### config.mk
export PLATFORM = asap7
export DESIGN_NAME = count_sync_display_flat
export DESIGN_NICKNAME = d
export VERILOG_FILES = /design/src/rtl/count_sync_display_if.sv /design/src/rtl/count_sync_display.sv /design/src/flat_wrapper.sv
export SDC_FILE = /design/constraint.sdc
export NUM_CORES = 1
export LEC_CHECK = 0
export ABC_AREA = 1
export BUFFER_PORTS_ARGS = -buffer_cell BUFx2_ASAP7_75t_R
export CAP_MARGIN = 40
export CORE_MARGIN = 1.5
export CORE_UTILIZATION = 54
export CORNER = TC
export DETAILED_ROUTE_END_ITERATION = 16
export GPL_TIMING_DRIVEN = 0
export PLACE_DENSITY_LB_ADDON = 0.05
export RECOVER_POWER = 100
export SKIP_LAST_GASP = 1
export SLEW_MARGIN = 25
export SYNTH_ARGS = -nofsm -noshare
export SYNTH_HDL_FRONTEND = slang
export SYNTH_SLANG_ARGS = --single-unit
export TNS_END_PERCENT = 5
### constraint.sdc
# times in ps, capacitances in fF
create_clock -name clk -period 370 [get_ports clk]
set_clock_uncertainty 20 [all_clocks]
set_input_delay 37 -clock clk [delete_from_list [all_inputs] [get_ports clk]]
set_output_delay 37 -clock clk [all_outputs]
set_load 1 [all_outputs]
### src/rtl/count_sync_display_if.sv
// Accepted-count bus between the ripple counter sync block and its consumers.
// Raw ripple count in; filtered count, events and display drive out.
interface count_sync_display_if;
  logic [3:0] count_in;
  logic [3:0] count_out;
  logic       count_valid;
  logic       step_pulse;
  logic       wrap_pulse;
  logic [6:0] seg;
  logic [3:0] an;

  modport master (
    output count_in,
    input  count_out, count_valid,
    input  step_pulse, wrap_pulse,
    input  seg, an
  );

  modport slave (
    input  count_in,
    output count_out, count_valid,
    output step_pulse, wrap_pulse,
    output seg, an
  );
endinterface

### src/rtl/count_sync_display.sv
// Synchronizes and debounces a ripple counter, emits step/wrap events
// and drives a 2-digit multiplexed active-low 7-segment display.
module count_sync_display #(
  parameter int STABLE_CYCLES = 2,
  parameter int REFRESH_BITS  = 16
) (
  input logic clk,
  input logic rst,
  count_sync_display_if.slave bus
);

  localparam logic [3:0] STAB_MAX = 4'(STABLE_CYCLES);

  logic [3:0] s1, s2;
  logic [3:0] cand, stab;
  logic [3:0] cnt;
  logic       valid;
  logic       step_q, wrap_q;
  logic [REFRESH_BITS-1:0] refresh;
  logic [6:0] seg_q, seg_d;
  logic [3:0] an_q, an_d;

  logic       tens;
  logic [3:0] units;
  logic       sel_tens;
  logic       accept;

  function automatic logic [6:0] enc(input logic [3:0] d);
    logic [6:0] s;
    s = 7'h7F;
    case (d)
      4'd0: s = 7'h40;
      4'd1: s = 7'h79;
      4'd2: s = 7'h24;
      4'd3: s = 7'h30;
      4'd4: s = 7'h19;
      4'd5: s = 7'h12;
      4'd6: s = 7'h02;
      4'd7: s = 7'h78;
      4'd8: s = 7'h00;
      4'd9: s = 7'h10;
      default: s = 7'h7F;
    endcase
    return s;
  endfunction

  assign tens     = (cnt >= 4'd10);
  assign units    = tens ? cnt - 4'd10 : cnt;
  assign sel_tens = refresh[REFRESH_BITS-1];
  assign accept   = (stab == STAB_MAX)
                  && (!valid || cand != cnt);

  // Leading zero of the tens digit is blanked.
  always_comb begin
    an_d  = 4'b1111;
    seg_d = 7'h7F;
    unique case (1'b1)
      !valid: begin
        an_d  = 4'b1111;
        seg_d = 7'h7F;
      end
      valid && !sel_tens: begin
        an_d  = 4'b1110;
        seg_d = enc(units);
      end
      valid && sel_tens && tens: begin
        an_d  = 4'b1101;
        seg_d = enc(4'd1);
      end
      valid && sel_tens && !tens: begin
        an_d  = 4'b1111;
        seg_d = 7'h7F;
      end
    endcase
  end

  always_ff @(posedge clk) begin
    if (rst) begin
      s1      <= '0;
      s2      <= '0;
      cand    <= '0;
      stab    <= '0;
      cnt     <= '0;
      valid   <= 1'b0;
      step_q  <= 1'b0;
      wrap_q  <= 1'b0;
      refresh <= '0;
      an_q    <= 4'b1111;
      seg_q   <= 7'h7F;
    end else begin
      s1 <= bus.count_in;
      s2 <= s1;
      if (s2 != cand) begin
        cand <= s2;
        stab <= 4'd1;
      end else if (stab < STAB_MAX) begin
        stab <= stab + 4'd1;
      end
      step_q <= 1'b0;
      wrap_q <= 1'b0;
      if (accept) begin
        cnt    <= cand;
        valid  <= 1'b1;
        step_q <= valid && (cand == cnt + 4'd1);
        wrap_q <= valid && (cnt == 4'd15)
               && (cand == 4'd0);
      end
      refresh <= refresh + 1'b1;
      an_q    <= an_d;
      seg_q   <= seg_d;
    end
  end

  assign bus.count_out   = cnt;
  assign bus.count_valid = valid;
  assign bus.step_pulse  = step_q;
  assign bus.wrap_pulse  = wrap_q;
  assign bus.seg         = seg_q;
  assign bus.an          = an_q;

endmodule

### src/flat_wrapper.sv
// flat-port wrapper written by rule: the top's interface ports become plain ports
module count_sync_display_flat 
#(
  parameter int STABLE_CYCLES = 2,
  parameter int REFRESH_BITS  = 16
)
  (clk, rst, bus_count_in, bus_count_out, bus_count_valid, bus_step_pulse, bus_wrap_pulse, bus_seg, bus_an);
  count_sync_display_if bus_i ();
  input logic clk;
  input logic rst;
  input wire logic [$bits(bus_i.count_in)-1:0] bus_count_in;
  output wire logic [$bits(bus_i.count_out)-1:0] bus_count_out;
  output wire logic [$bits(bus_i.count_valid)-1:0] bus_count_valid;
  output wire logic [$bits(bus_i.step_pulse)-1:0] bus_step_pulse;
  output wire logic [$bits(bus_i.wrap_pulse)-1:0] bus_wrap_pulse;
  output wire logic [$bits(bus_i.seg)-1:0] bus_seg;
  output wire logic [$bits(bus_i.an)-1:0] bus_an;
  assign bus_i.count_in = bus_count_in;
  assign bus_count_out = bus_i.count_out;
  assign bus_count_valid = bus_i.count_valid;
  assign bus_step_pulse = bus_i.step_pulse;
  assign bus_wrap_pulse = bus_i.wrap_pulse;
  assign bus_seg = bus_i.seg;
  assign bus_an = bus_i.an;
  count_sync_display #(.STABLE_CYCLES(STABLE_CYCLES), .REFRESH_BITS(REFRESH_BITS)) u_core (.clk(clk), .rst(rst), .bus(bus_i));
endmodule
==> metrics.cfg, run 1 <==
[worst_setup_path]
cp.arrival_ps = 317
worst-path-buf-inv = 1
cp_top_family = simple AND/OR/NAND/NOR gates
required_ps = 397
worstSetupPathType = reg -> reg
worst_path_max_delay_cell = DFFHQNx1
crit_fanout = 7
slowest_delay_ps = 77
cp_cell_sequence = NOR2x2 > NAND2x1 > NOR2x1 > NAND2x1 > INVx2 > AO21x1 > NOR2x1
start_kind = register
reg2reg_slack_ps = 79
end_kind = register

[detailed_routing]
route.detailed.drc = 0
post_drt_wl_per_cell_um = 1.29
antenna_left = 0
vias = 1949
finalWirelength_um = 449
drt_first_pass_iters = 3
via_per_inst = 5.58
drt_iter0_markers = 23

[clock_tree]
tritoncts = done
clockBufferDepth = 2
clk_latency_ps = 58
clock-sinks = 48
cts-buffers-inserted = 5
path_clk_slew_ps = 47
cts-root-buf = BUFx2
htree_num_levels = 2

[grt]
grtUsageTotal_pct = 5.14
grt_pass1_vias = 1893
grt_max_degree = 17
grt_first_pass_wirelength_um = 774
gr-total-overflow = 0

[sta]
tightest_slew_ps = 71.3
setup-violations-final = 0
fin_hold_ws_ps = 3.91
max_freq_mhz = 3440
hold_viol = 0
period_share_pct = 78.5
maxSlewViolCount = 0
finalCriticalPeriod_ps = 291
tns_ps = 0
rsz0062_at_grt = no
slew_headroom_pct = 77.7

[power_and_ir_drop]
p_total_mw = 0.285
power.density_nw_per_um2 = 7740
leakage_nw = 31.4
ir_worst_vdd_v = 0.00223

[floorplan]
fp.dieW_um = 10.8
dieArea_um2 = 116
initial_core_util_pct = 56.0
die_h_um = 10.8
num_rows = 28
io_pins = 24
fp.coreArea_um2 = 58.4

[layout]
fillCellCount = 329
final_util_pct = 63.1
final_cells = 349
n_antenna_cell = 0
area_delta_synth_final_pct = 12.7
drive_gt1_share_pct = 28.3
finalNetCount = 298

[synthesis]
yosys.area.top_type = DFFHQNx1
synthCells = 253
synthTopCellsByArea = DFFHQNx1 43%, NOR2x1 10%, NAND2x1 5.6%
synth_seq_area_share_pct = 42.8
synth_cell_type_count = 33
ys_top_cells_by_count = 48 x DFFHQNx1, 38 x NOR2x1, 37 x INVx1
synthFlopType = DFFHQNx1
synth_top_area_share_pct = 42.8
synth_area_um2 = 32.7
yosysWarnings = 1
async_flop_share_pct = 0
post-synth-top-count-cell = DFFHQNx1
synth_seq_cells = 48
synth_area_per_cell_um2 = 0.129

[placement]
dp_cells = 330
dp_hpwl_um = 355
place.port_buffers = 20
gp_congestion = 0.518

[worst_hold_path]
worstHoldPathType = in -> reg

[job]
maxCapViolations = 0

[status]
status = finished clean

==> stage by stage <==
| stage | area (µm²) | worst slack, ps |
|---|---|---|
| global route | 36.8 | 66.5 |
| detailed placement | 35.8 | 116 |
| floorplan | 32.7 | 126 |
| CTS | 37.3 | 111 |
| global placement | 35.8 | 116 |
| finish | 36.8 | 79.5 |
==> state kept, by name (all words and copies together), names as in the netlist, 2 cells and up <==
register and count:
u_core.bus.an 2, u_core.bus.count_out 4, u_core.bus.seg 7, u_core.cand 4, u_core.refresh 16, u_core.s1 4, u_core.s2 4, u_core.stab 4
==> metal layers <==
| layer | part of all wire (%) | routed length [µm] | vias up | global-route usage (%) |
|---|---|---|---|---|
| M1 | - | - | 851 | - |
| M2 | 44 | 199 | 1019 | 11.4 |
| M3 | 47 | 211 | 66 | 10.5 |
| M4 | 7.1 | 32 | 13 | 1.91 |
| M5 | 1.3 | 6 | 0 | 0.990 |
| M6 | 0 | 0 | 0 | 0 |
| M7 | 0 | 0 | - | 0 |
==> repair_timing <==
action | in CTS | in global routing
resized for setup | 0 | 0
hold endpoints to repair | 11 | 2
setup buffers | 0 | 0
hold buffers | 9 | 2
setup endpoints to repair | 0 | 0
==> cell families (layout without fill, tap and decap cells) <==
group | Yosys count | in the layout | share of synthesized area, %
AOI/OAI and AO/OA | 39 | 39 | 13.2
xor gates and xnor gates | 9 | 9 | 4.50
adders and majority gates | 1 | 1 | 0.401
buffers and inverters | 51 | 90 | 8.79
DFF | 48 | 48 | 42.8
other | 1 | 2 | 0.134
and+or+nand+nor | 104 | 104 | 30.1
==> path summary, 6_finish.rpt <==
kind	from	endpoint	depth (start not counted)
setup / recovery	u_core.refresh[0]$_SDFF_PP0_	u_core.refresh[13]$_SDFF_PP0_	7
hold reg to reg	u_core.s1[1]$_SDFF_PP0_	u_core.s2[1]$_SDFF_PP0_	1
hold / removal	rst	u_core.refresh[14]$_SDFF_PP0_	4
setup reg to reg	u_core.refresh[0]$_SDFF_PP0_	u_core.refresh[13]$_SDFF_PP0_	7
==> layout by cell type, fill, tap and decap left out, drive strengths merged, types with 2 or more instances in the layout <==
cell	n
OAI21	15
NAND3	2
XOR2	2
AND2	9
OR2	2
AOI21	8
OR3	5
INV	44
AND3	14
AO21	8
BUF	46
TIEHI	2
XNOR2	7
OR4	2
AND4	2
NAND2	26
OA21	5
DFFHQN	48
NOR2	42
==> area by class of cell <==
class                   count  area [µm²]  area share (%)
plain buffers               9       0.656            1.78
clock buffers               6       0.569            1.54
clock inverters             2       0.219           0.594
inverters                  42        1.88            5.10
multi-input cells         153        15.5            42.2
flip-flops and latches     48        14.0            38.0
well taps                  56        1.63            4.43
tie cells                   2      0.0875           0.237
repair buffers             31        2.26            6.13
==> report_power, final <==
part | leakage (nW) | switching (mW) | total (mW) | internal [mW]
sequential | 10.6 | 0.00386 | 0.162 | 0.158
clock | 0.929 | 0.0538 | 0.0829 | 0.0291
combinational | 19.9 | 0.0223 | 0.0403 | 0.0181
==> worst min-delay path, delay by kind of cell <==
kind	cells	cell delay [ps]
buf+inv	2	37
compound gates	1	19
simple gates	1	8
No activity file was read; power rests on OpenSTA's default activity.
==> run 2, diff against run 1 <==
CORE_UTILIZATION = 53   (was 54)
clock period = 240 ps   (was 370 ps; I/O delays follow)
==> run 2 against run 1 <==
Compared with the run above: the flow now finishes with violations (negative setup slack); clock-buffer cell count unchanged; sequential share of layout area down 2.0 points; maximum frequency up 21%; clock power up 36%; first-iteration DRC count up 13%; largest power group unchanged.
==> metrics.cfg, run 2 (synthesized netlist as in run 1, its figures left out) <==
[clock_tree]
clockBufferDepth = 2  ; unchanged
cts-root-buf = BUFx2
cts-buffers-inserted = 5  ; unchanged
tritoncts = done
clock-sinks = 48  ; unchanged
path_clk_slew_ps = 46  ; about the same
htree_num_levels = 2  ; unchanged
clk_latency_ps = 58  ; about the same

[layout]
drive_gt1_share_pct = 35.3  ; +6.9 points
final_cell_mix = 48 x DFFHQNx1, 47 x BUFx2, 38 x NOR2x1
final_area_um2 = 38.9  ; +5.5%
final_common_cell = DFFHQNx1
area_delta_synth_final_pct = 18.9
final_util_pct = 65.6  ; +2.5 points
n_antenna_cell = 0  ; unchanged
final_cells = 368  ; +5.4%
largest_reg_flops = 16  ; unchanged
largest-register = u_core.refresh
finalNetCount = 317  ; +6.4%

[detailed_routing]
antenna_left = 0  ; unchanged
finalWirelength_um = 462  ; +2.9%
drt_iter0_markers = 26  ; +13%
via_per_inst = 5.38  ; -3.7%
vias = 1979  ; +1.5%
drt_first_pass_iters = 2  ; -1
post_drt_wl_per_cell_um = 1.26  ; -2.4%
route.detailed.drc = 0  ; unchanged

[floorplan]
dieArea_um2 = 118  ; +1.4%
fp.coreArea_um2 = 59.2  ; +1.4%
initial_core_util_pct = 55.2  ; -0.77 points
die_h_um = 10.9  ; +0.68%
io_pins = 24  ; unchanged
num_rows = 28  ; unchanged
fp.dieW_um = 10.9  ; +0.68%

[job]
maxCapViolations = 0  ; unchanged

[grt]
gr-total-overflow = 0  ; unchanged
grtUsageTotal_pct = 5.03  ; -0.11 points
grt_max_degree = 16  ; -1
grt_first_pass_wirelength_um = 809  ; +4.5%
grt_pass1_vias = 1916  ; +1.2%

[status]
status = finished, violations left
violations = negative setup slack

[worst_setup_path]
required_ps = 265  ; -132 ps
crit_end = u_core.bus.count_out[2]$_SDFFE_PP0P_
start_kind = register
cp.arrival_ps = 266  ; -51 ps
crit_path_start = u_core.cand[3]$_SDFFE_PP0P_
crit_fanout = 5  ; -2
worstReg2RegStart = u_core.cand[3]$_SDFFE_PP0P_
reg2reg_slack_ps = -0.9  ; -80 ps
crit_top_cell = NOR2x1
end_kind = register
worstSetupPathType = reg -> reg
cp_cell_sequence = XNOR2x2 > AND3x1 > AOI21x1 > NOR2x1 > NOR2x1
r2r-end = u_core.bus.count_out[2]$_SDFFE_PP0P_
slowest_delay_ps = 71  ; -6 ps
worst_path_max_delay_cell = DFFHQNx1
rr_worst_depth = 5  ; -2

[sta]
tightest_slew_ps = 70.6  ; -0.792 ps
setup-violations-final = 4  ; +4
max_freq_mhz = 4150  ; +21%
slew_headroom_pct = 78.0  ; +0.25 points
finalCriticalPeriod_ps = 241  ; -49.6 ps
worst_slack_ps = -0.922  ; -80.4 ps
period_share_pct = 100  ; +22 points
rsz0062_at_grt = yes
maxSlewViolCount = 0  ; unchanged
hold_viol = 0  ; unchanged

[power_and_ir_drop]
p_switching_mw = 0.122  ; +52%
ir_worst_vdd_v = 0.00262  ; +18%
leakage_nw = 35.4  ; +13%
seq_power_share_pct = 57.3  ; +0.5 points
power.density_nw_per_um2 = 11200  ; +44%
p_int_mw = 0.313  ; +52%
swShare_pct = 28.1  ; about the same
pwr-share-clk_pct = 26.0  ; -3.1 points
combPwrFrac_pct = 16.6  ; +2.5 points

[worst_hold_path]
worstHoldPathType = in -> reg
min_from = bus_count_in[2]

[placement]
placed_cell_area_um2 = 35.8  ; unchanged
dp_cells = 330  ; unchanged
dp_hpwl_um = 344  ; -3.1%
dp_slack_ps = -14.9  ; -131 ps
gp_congestion = 0.525  ; +1.5%
place.port_buffers = 20  ; unchanged

==> run 2: cell types whose count changed in the layout (fill, tap and decap cells not counted), sizes merged <==
cell / change
BUF: +19
==> run 2: worst min path at each step <==
stage	cells past startpoint	to
after floorplan	1	u_core.s1[0]$_SDFF_PP0_
after global placement	2	u_core.s1[2]$_SDFF_PP0_
after detailed placement	2	u_core.s1[3]$_SDFF_PP0_
after CTS	5	u_core.s1[3]$_SDFF_PP0_
after global routing	5	u_core.s1[3]$_SDFF_PP0_
final	5	u_core.s1[2]$_SDFF_PP0_
==> run 2: through the flow <==
| stage | power, mW | setup TNS [ps] | hold WS [ps] |
|---|---|---|---|
| after floorplan | 0.314 | -3.99 | 11.0 |
| after global placement | 0.323 | -72.8 | 27.8 |
| after detailed placement | 0.323 | -69.0 | 28.0 |
| after CTS | 0.433 | -40.9 | 6.97 |
| after global routing | 0.448 | -94.4 | 4.58 |
| final | 0.434 | -2.98 | 8.11 |
==> run 2: repair_timing <==
action / in CTS / in global routing
gates resized for setup: 2 / 2
hold buffers: 15 / 0
endpoints found under the setup margin: 11 / 21
setup buffers: 9 / 6
endpoints found under the hold margin: 16 / 0
pin swaps: 4 / 6
==> run 2: power by group through the flow <==
stage | logic [mW] | clock network [mW] | registers (mW)
final | 0.0723 | 0.113 | 0.249
after global routing | 0.0762 | 0.122 | 0.250
after CTS | 0.0695 | 0.115 | 0.249
after detailed placement | 0.0616 | 0 | 0.261
after global placement | 0.0616 | 0 | 0.261
after floorplan | 0.0532 | 0 | 0.260
==> run 2: layer usage <==
layer | GRT usage (%) | wire length (µm)
M7 | 0 | 0
M6 | 0 | 0
M5 | 1.82 | 17
M4 | 1.56 | 20
M3 | 9.95 | 223
M2 | 11.1 | 200
==> run 2: critical path, delay by kind of cell (launching register included) <==
kind / cells / cell delay (ps)
XOR/XNOR: 1 / 46
AND/OR/NAND/NOR: 3 / 55
flip-flops: 1 / 71
AO/OA/AOI/OAI: 1 / 35
==> run 2: area by class of cell <==
| class | instances | area, µm² |
|---|---|---|
| multi-input combinational | 153 | 15.8 |
| clock buffer | 6 | 0.481 |
| fill | 330 | 20.3 |
| timing repair buffer | 50 | 3.83 |
| tie | 2 | 0.0875 |
| sequential | 48 | 14.0 |
| clock inverter | 2 | 0.175 |
| tap | 56 | 1.63 |
| inverter | 42 | 1.95 |
| buffer | 9 | 0.919 |
